<file path="src/rtl/dpram_fifo_ctrl_if.sv">
// Bundle between a FIFO user, the dpram_fifo_ctrl controller and the dual-port RAM ports.
// Sticky error signals exist only when DPRAM_FIFO_ERR_FLAGS_EN is defined.
interface dpram_fifo_ctrl_if #(
    parameter int ADDR_W = 4,
    parameter int DATA_W = 8
);
    // push/pop are requests qualified by full/empty as sampled in the same cycle:
    // a request is taken at the next rising edge only if the matching flag is low.
    logic              push;
    logic [DATA_W-1:0] push_data;
    logic              pop;
    logic              full;
    logic              empty;
    logic [ADDR_W:0]   count;
    logic              wr_enb;
    logic [ADDR_W-1:0] wr_addr;
    logic [DATA_W-1:0] wr_data;
    logic              rd_enb;
    logic [ADDR_W-1:0] rd_addr;
    logic              rd_data_vld;
`ifdef DPRAM_FIFO_ERR_FLAGS_EN
    logic              overflow;
    logic              underflow;
    logic              err_clr;

    modport master (
        output push, push_data, pop, err_clr,
        input  full, empty, count, wr_enb, wr_addr, wr_data,
        input  rd_enb, rd_addr, rd_data_vld, overflow, underflow
    );
    modport slave (
        input  push, push_data, pop, err_clr,
        output full, empty, count, wr_enb, wr_addr, wr_data,
        output rd_enb, rd_addr, rd_data_vld, overflow, underflow
    );
`else
    modport master (
        output push, push_data, pop,
        input  full, empty, count, wr_enb, wr_addr, wr_data,
        input  rd_enb, rd_addr, rd_data_vld
    );
    modport slave (
        input  push, push_data, pop,
        output full, empty, count, wr_enb, wr_addr, wr_data,
        output rd_enb, rd_addr, rd_data_vld
    );
`endif
endinterface

</file>
<file path="src/rtl/dpram_fifo_ctrl.sv">
// FIFO controller driving a dual-port RAM: pointers, occupancy flags and read-valid strobe.
// Optional sticky overflow/underflow flags are built when DPRAM_FIFO_ERR_FLAGS_EN is defined.
module dpram_fifo_ctrl #(
    parameter int ADDR_W = 4,
    parameter int DATA_W = 8
) (
    input logic             clk,
    input logic             rst,
    dpram_fifo_ctrl_if.slave bus
);
    localparam int PTR_W = ADDR_W + 1;

    logic [PTR_W-1:0] wr_ptr;
    logic [PTR_W-1:0] rd_ptr;
    logic [PTR_W-1:0] count_q;
    logic [PTR_W-1:0] wr_ptr_nxt;
    logic [PTR_W-1:0] rd_ptr_nxt;
    logic [PTR_W-1:0] count_nxt;
    logic             full_q;
    logic             empty_q;
    logic             vld_q;
    logic             push_acc;
    logic             pop_acc;
    logic             full_nxt;
    logic             empty_nxt;

    // Acceptance uses the registered flags, so a full FIFO never writes the slot being read.
    always_comb begin
        push_acc   = bus.push & ~full_q;
        pop_acc    = bus.pop & ~empty_q;
        wr_ptr_nxt = wr_ptr + PTR_W'(push_acc);
        rd_ptr_nxt = rd_ptr + PTR_W'(pop_acc);
        count_nxt  = count_q + PTR_W'(push_acc) - PTR_W'(pop_acc);
        empty_nxt  = (wr_ptr_nxt == rd_ptr_nxt);
        full_nxt   = (wr_ptr_nxt[ADDR_W-1:0] == rd_ptr_nxt[ADDR_W-1:0]) &&
                     (wr_ptr_nxt[ADDR_W] != rd_ptr_nxt[ADDR_W]);
    end

    always_ff @(posedge clk or negedge rst) begin
        if (!rst) begin
            wr_ptr  <= '0;
            rd_ptr  <= '0;
            count_q <= '0;
            full_q  <= 1'b0;
            empty_q <= 1'b1;
            vld_q   <= 1'b0;
        end else begin
            wr_ptr  <= wr_ptr_nxt;
            rd_ptr  <= rd_ptr_nxt;
            count_q <= count_nxt;
            full_q  <= full_nxt;
            empty_q <= empty_nxt;
            vld_q   <= pop_acc;
        end
    end

    // Strobes are gated by reset so the RAM sees no access while the controller is cleared.
    assign bus.wr_enb      = push_acc & rst;
    assign bus.wr_addr     = wr_ptr[ADDR_W-1:0];
    assign bus.wr_data     = DATA_W'(bus.push_data);
    assign bus.rd_enb      = pop_acc & rst;
    assign bus.rd_addr     = rd_ptr[ADDR_W-1:0];
    assign bus.rd_data_vld = vld_q;
    assign bus.full        = full_q;
    assign bus.empty       = empty_q;
    assign bus.count       = count_q;

`ifdef DPRAM_FIFO_ERR_FLAGS_EN
    logic ovf_q;
    logic unf_q;

    // A new error in the same cycle as err_clr wins, so no event is lost.
    always_ff @(posedge clk or negedge rst) begin
        if (!rst) begin
            ovf_q <= 1'b0;
            unf_q <= 1'b0;
        end else begin
            ovf_q <= (ovf_q & ~bus.err_clr) | (bus.push & full_q);
            unf_q <= (unf_q & ~bus.err_clr) | (bus.pop & empty_q);
        end
    end

    assign bus.overflow  = ovf_q;
    assign bus.underflow = unf_q;
`endif

endmodule

</file>
<file path="src/flat_wrapper.sv">
// flat-port wrapper written by rule: the top's interface ports become plain ports
module dpram_fifo_ctrl_flat 
#(
    parameter int ADDR_W = 4,
    parameter int DATA_W = 8
)
  (clk, rst, bus_push, bus_push_data, bus_pop, bus_full, bus_empty, bus_count, bus_wr_enb, bus_wr_addr, bus_wr_data, bus_rd_enb, bus_rd_addr, bus_rd_data_vld);
  dpram_fifo_ctrl_if #(.ADDR_W(ADDR_W), .DATA_W(DATA_W)) bus_i ();
  input logic clk;
  input logic rst;
  input wire logic [$bits(bus_i.push)-1:0] bus_push;
  input wire logic [$bits(bus_i.push_data)-1:0] bus_push_data;
  input wire logic [$bits(bus_i.pop)-1:0] bus_pop;
  output wire logic [$bits(bus_i.full)-1:0] bus_full;
  output wire logic [$bits(bus_i.empty)-1:0] bus_empty;
  output wire logic [$bits(bus_i.count)-1:0] bus_count;
  output wire logic [$bits(bus_i.wr_enb)-1:0] bus_wr_enb;
  output wire logic [$bits(bus_i.wr_addr)-1:0] bus_wr_addr;
  output wire logic [$bits(bus_i.wr_data)-1:0] bus_wr_data;
  output wire logic [$bits(bus_i.rd_enb)-1:0] bus_rd_enb;
  output wire logic [$bits(bus_i.rd_addr)-1:0] bus_rd_addr;
  output wire logic [$bits(bus_i.rd_data_vld)-1:0] bus_rd_data_vld;
  assign bus_i.push = bus_push;
  assign bus_i.push_data = bus_push_data;
  assign bus_i.pop = bus_pop;
  assign bus_full = bus_i.full;
  assign bus_empty = bus_i.empty;
  assign bus_count = bus_i.count;
  assign bus_wr_enb = bus_i.wr_enb;
  assign bus_wr_addr = bus_i.wr_addr;
  assign bus_wr_data = bus_i.wr_data;
  assign bus_rd_enb = bus_i.rd_enb;
  assign bus_rd_addr = bus_i.rd_addr;
  assign bus_rd_data_vld = bus_i.rd_data_vld;
  dpram_fifo_ctrl #(.ADDR_W(ADDR_W), .DATA_W(DATA_W)) u_core (.clk(clk), .rst(rst), .bus(bus_i));
endmodule
</file>
<file path="config.mk">
export PLATFORM = ihp-sg13g2
export DESIGN_NAME = dpram_fifo_ctrl_flat
export DESIGN_NICKNAME = d
export VERILOG_FILES = /design/src/rtl/dpram_fifo_ctrl_if.sv /design/src/rtl/dpram_fifo_ctrl.sv /design/src/flat_wrapper.sv
export SDC_FILE = /design/constraint.sdc
export NUM_CORES = 1
export LEC_CHECK = 0
export BUFFER_PORTS_ARGS = -buffer_cell sg13g2_buf_1
export CAP_MARGIN = 10
export CORE_AREA = 18 18 81 84
export DETAILED_ROUTE_END_ITERATION = 6
export DIE_AREA = 0 0 99 102
export PLACE_DENSITY = 0.8
export SLEW_MARGIN = 10
export SYNTH_ARGS = -nofsm -noshare
export SYNTH_HDL_FRONTEND = slang
export SYNTH_SLANG_ARGS = --single-unit
</file>
<file path="constraint.sdc">
create_clock -name clk -period 1.8 [get_ports clk]
set_input_delay 0.18 -clock clk [delete_from_list [all_inputs] [get_ports clk]]
set_output_delay 0.18 -clock clk [all_outputs]
set_load 0.03 [all_outputs]
</file>
==> run_results.csv, run 1 <==
group,metric,value,unit
critical_path,cpMaxStageDelayCell,"dfrbpq_1",
hold_path,hold_depth,2,
critical_path,r2r-start,"u_core.bus.empty",
global_route,grtUsageTotal,0.0404,
drt,viasPerCell,5.86,
power,combPwrFrac,0.367,
power,leakagePower,146,nW
timing,drv_fanout,0,
placement,hpwl,2180,um
hold_path,hp-start,"bus_pop",
final_layout,diodes,0,
logic_synthesis,synth_cells,99,
power,p_seq_frac,0.545,
placement,dp_cells,106,
run,max-cap-violations,0,
critical_path,r2r_end,"u_core.bus.full",
logic_synthesis,syn_area,1710,um2
cts,path_clk_slew,50,ps
power,p_per_area,914,nW/um2
logic_synthesis,synth_top_area_share,0.514,
hold_path,holdPathEnd,"u_core.bus.rd_data_vld",
final_layout,final_nets,125,
drt,drc,0,
logic_synthesis,ys_seq_area_frac,0.514,
critical_path,critical_path_class,"register to register",
logic_synthesis,synth_nets,111,
critical_path,critPathArrivalTime,1280,ps
power,power_switching,574,uW
final_layout,finalNonFillerCells,113,
logic_synthesis,synth.area.top_cells,"dfrbpq_1 (51%), xnor2_1 (11%), buf_1 (6.8%)",
cts,cts_max_path_buffers,2,
logic_synthesis,ys_ff_latch,18,
cts,cts_hold_buf,0,
critical_path,crit_path_end_kind,"register",
drt,postRouteAntennaNets,0,
run_status,status,"completed",
timing,layout_setup_ws,604,ps
timing,rsz0062_at_grt,"no",
drt,first_pass_iters,4,
power,ir_worst_vdd,3.02,mV
cts,htreeDepth,2,
timing,fin_skew,5.08,ps
final_layout,final_util,0.452,
cts,clock_latency,190,ps
placement,post-place-ws,558,ps
global_route,grt_max_degree,9,
critical_path,crit_cells,6,
global_route,grt_pass1_vias,659,
critical_path,r2r_setup_slack,600,ps
logic_synthesis,synth_warnings,1,
timing,hold_viol_final,0,
critical_path,startpoint_type,"register",
cts,ctsResizeCount,0,
critical_path,crit_chain,"and2_1 > buf_1 > nand3_1 > xor2_1 > xnor2_1 > and4_1",
critical_path,max_stage_delay,190,ps
logic_synthesis,yosysTopAreaCell,"dfrbpq_1",
cts,numCtsBuffers,5,
global_route,grt_antenna_before_repair,0,
timing,max_freq,836,MHz
power,power,1.66,mW
placement,port_buffers,21,
timing,worst_slew_pin_slew,226,ps
logic_synthesis,ys_types,22,
drt,first_iter_violations,58,
drt,wirelength,2700,um
global_route,grt_overflow,0,
die,core_area,4010,um2
die,die_area,10100,um2
critical_path,ff2ff_path_depth,6,
timing,fin_setup_tns,0,ps
timing,fin_crit_sh,0.665,
drt,wl_per_cell,23.8,um
drt,dr_total_vias,662,
logic_synthesis,avgSynthCellArea,17.3,um2
final_layout,drive_gt1_frac,0.0708,
timing,finalSetupViolCount,0,
cts,postCtsSetupBuffers,0,
placement,placed_cell_area,1760,um2
power,p_sw_frac,0.346,
die,die_w,99,um
critical_path,required,1880,ps
timing,hold_slack,171,ps
placement,routabilityCongestion,0.470,
die,fp-row-count,17,
final_layout,area_growth_syn_to_layout,5.82,%
critical_path,crit_path_max_fanout,8,
timing,slew_headroom,0.910,
die,die_h,102,um
timing,slew_violations,0,
cts,cts_tree,"built",
power,internal_power,1.09,mW
timing,period_minus_slack,1200,ps
global_route,grt_pass1_wl,4230,um
die,io_pins,38,
critical_path,worst-path-buf-inv,1,
die,start_util,0.428,
die,nWellTaps,0,
final_layout,final_area,1810,um2
cts,cts.root.buffer_cell,"buf_2",
power,power_frac_clock,0.088,
cts,cts_sinks,18,
critical_path,cp_top_family,"simple AND/OR/NAND/NOR gates",
hold_path,hold_class,"input port to register",
flip-flops by register name, summed over array words and instances, names as in the netlist:
register and count:
u_core.wr_ptr 5, u_core.bus.full 1, u_core.bus.count 5, u_core.rd_ptr 5, u_core.bus.empty 1, u_core.bus.rd_data_vld 1
how the worst max path moves through the flow:
stage,from,endpoint,slack (ps)
after floorplan,u_core.bus.full,u_core.bus.full,740
after global placement,bus_pop,u_core.bus.full,600
after detailed placement,bus_pop,u_core.bus.full,560
after CTS,u_core.bus.empty,u_core.bus.full,610
after global routing,u_core.bus.empty,u_core.bus.empty,480
final,u_core.bus.empty,u_core.bus.full,600
cell usage in the layout, fill, tap and decap left out:
cell type,synthesis,final
nor4_1,1,1
a22oi_1,3,3
nand3_1,1,1
mux2_1,1,1
buf_1,16,24
and2_1,6,6
xor2_1,8,8
dfrbpq_1,18,18
and4_1,1,1
nor2b_1,3,3
nand2b_2,1,1
inv_1,6,8
nand2_1,7,7
a221oi_1,1,1
nand4_1,3,3
nor2_1,5,5
a21oi_1,1,1
buf_2,0,5
and3_1,1,1
or2_2,1,1
xnor2_1,13,13
nor3_2,1,1
Yosys cell counts:
library cell   n
dfrbpq_1      18
buf_1         16
xnor2_1       13
xor2_1         8
nand2_1        7
and2_1         6
inv_1          6
nor2_1         5
a22oi_1        3
nand4_1        3
nor2b_1        3
a21oi_1        1
a221oi_1       1
and3_1         1
and4_1         1
buf_4          1
mux2_1         1
nand2b_2       1
nand3_1        1
nor3_2         1
nor4_1         1
or2_2          1
cells by family (layout without fill, tap and decap cells):
logic type | after synthesis | after routing | synth area share
xor gates and xnor gates | 21 | 21 | 0.178
buffers and inverters | 23 | 37 | 0.0952
AOI/OAI and AO/OA | 5 | 5 | 0.0327
muxes | 1 | 1 | 0.0106
and+or+nand+nor | 31 | 31 | 0.169
DFF | 18 | 18 | 0.514
metal layers:
layer / vias up / global-route usage / wire length (um)
Metal2: 300 / 0.105 / 1440
Metal3: 15 / 0.0609 / 1190
Metal1: 347 / - / -
Metal4: 0 / 0 / 71
Metal5: - / 0 / 0
area by class of cell:
type                       instances  area [um2]
sequential                        18         882
clock inverter                     2        10.9
clock buffer                       5        45.4
inverter                           6        32.7
fill                             239        2200
timing repair buffer              24         174
multi-input combinational         58         670
power groups by stage:
stage	registers (mW)	clock network (mW)	logic, mW
floorplan	0.941	0	0.455
global placement	0.904	0	0.595
detailed placement	0.915	0	0.614
global route	0.925	0.168	0.664
finish	0.903	0.147	0.609
CTS	0.907	0.151	0.616
Power figures use the tool's default switching activity.
==> run 2, diff against run 1 <==
Settings changed: PLACE_DENSITY 0.8 to 0.83.
Clock period 1.8 ns to 1.1 ns, I/O delays scaled along.
==> run 2 against run 1 <==
  * Combinational power up 84%
  * Clock power up 66%
  * Worst setup slack worse by 560 ps
==> run_results.csv, run 2 (same netlist as run 1, synthesis figures left out) <==
group,metric,value,unit
global_route,grt_antenna_before_repair,0,
die,core_area,4010,um2
final_layout,final_area,1980,um2
global_route,grt_max_degree,9,
final_layout,final_nets,140,
die,die_w,99,um
placement,hpwl,2320,um
placement,port_buffers,21,
run,max-cap-violations,0,
drt,wirelength,2860,um
cts,clock_latency,190,ps
timing,finalSetupViolCount,0,
final_layout,final_util,0.493,
power,leakagePower,137,nW
die,die_h,102,um
drt,drc,0,
final_layout,layout_common_cells,"buf_1 (37), dfrbpq_1 (17), xnor2_1 (13)",
power,combPwrFrac,0.398,
cts,cts_hold_buf,0,
power,power_switching,968,uW
timing,rsz0062_at_grt,"yes",
cts,numCtsBuffers,5,
timing,fin_skew,5.94,ps
drt,dr_total_vias,711,
timing,hold_viol_final,0,
power,power_frac_clock,0.087,
drt,dr_wl_metal4,74,um
cts,cts_max_path_buffers,2,
drt,wl_metal3,1180,um
final_layout,area_growth_syn_to_layout,15.2,%
critical_path,critPathArrivalTime,1130,ps
die,start_util,0.428,
timing,drv_fanout,0,
drt,wl_metal2,1600,um
timing,max_freq,950,MHz
drt,first_pass_iters,4,
die,die_area,10100,um2
power,p_per_area,1420,nW/um2
final_layout,final_common_cell,"buf_1",
global_route,grt_pass1_vias,683,
run_status,status,"completed",
placement,placed_cell_area,1820,um2
timing,fin_crit_sh,0.957,
die,fp-row-count,17,
critical_path,startpoint_type,"register",
cts,path_clk_slew,60,ps
timing,period_minus_slack,1050,ps
die,nWellTaps,0,
timing,hold_slack,134,ps
drt,first_iter_violations,33,
timing,slew_headroom,0.922,
power,p_sw_frac,0.345,
critical_path,crit_path_max_fanout,5,
power,ir_worst_vdd,7.06,mV
drt,viasPerCell,5.55,
placement,routabilityCongestion,0.471,
timing,worst_slew_pin_slew,197,ps
power,p_seq_frac,0.515,
hold_path,hold_class,"input port to register",
global_route,grtUsageTotal,0.0427,
drt,wl_per_cell,22.3,um
critical_path,required,1180,ps
final_layout,fill_cells,233,
final_layout,drive_gt1_frac,0.117,
global_route,grt_pass1_wl,4460,um
die,io_pins,38,
power,internal_power,1.84,mW
critical_path,crit_path_end_kind,"register",
final_layout,diodes,0,
cts,htreeDepth,2,
critical_path,critical_path_class,"register to register",
drt,postRouteAntennaNets,0,
cts,cts_sinks,18,
cts,cts_tree,"built",
global_route,grt_overflow,0,
cts,cts.root.buffer_cell,"buf_2",
timing,slew_violations,0,
run 2: power groups by stage:
stage,Combinational [mW],Clock (mW),Sequential (mW)
final,1.12,0.244,1.44
after global routing,1.22,0.286,1.47
after detailed placement,1.08,0,1.45
after CTS,1.09,0.253,1.44
after global placement,1.05,0,1.44
after floorplan,0.744,0,1.54
run 2: repair_timing:
item / 4_1_cts / 5_1_grt
hold endpoints to repair: 0 / 0
setup endpoints to repair: 1 / 3
gates resized for setup: 1 / 5
setup buffers: 0 / 7
pin swaps: 0 / 8
run 2: metal layers:
| layer | vias up | global-route usage | part of all wire |
|---|---|---|---|
| Metal5 | - | 0 | 0 |
| Metal4 | 0 | 0 | 0.026 |
| Metal3 | 21 | 0.0613 | 0.41 |
| Metal2 | 315 | 0.115 | 0.56 |
| Metal1 | 375 | - | - |
run 2: worst paths after layout:
kind | startpoint | cells past startpoint | endpoint | slack, ps
hold / removal | bus_pop | 2 | u_core.bus.rd_data_vld | 130
setup reg to reg | u_core.wr_ptr[0] | 5 | u_core.bus.full | 50
min in group asynchronous | rst | 2 | u_core.bus.full | 320
max in group asynchronous | rst | 2 | u_core.bus.count[3] | 690
hold reg to reg | u_core.bus.count[4] | 1 | u_core.bus.count[4] | 280
setup / recovery | u_core.wr_ptr[0] | 5 | u_core.bus.full | 50
run 2: metrics by stage:
step | setup TNS (ps) | total power [mW] | setup slack [ps] | std cells
after global placement | 0 | 2.49 | 43.0 | 114
after detailed placement | 0 | 2.54 | 12.9 | 114
after CTS | 0 | 2.78 | 16.1 | 121
after global routing | -62.7 | 2.98 | -34.4 | 128
after floorplan | 0 | 2.28 | 43.6 | 99
final | 0 | 2.81 | 47.6 | 128
run 2: area by class of cell:
cell class,count,area [um2],share of cell area
timing repair buffer,39,316,0.160
multi-input combinational,58,688,0.348
inverter,6,32.7,0.0165
sequential,18,884,0.447
clock inverter,2,10.9,0.00551
clock buffer,5,45.4,0.0230
run 2: worst max-delay path, stage by stage, from the launching register on:
cell and delay (ps):
dfrbpq_1 230, nand2_1 100, nor3_2 120, xor2_1 210, xor2_1 150, and4_1 140
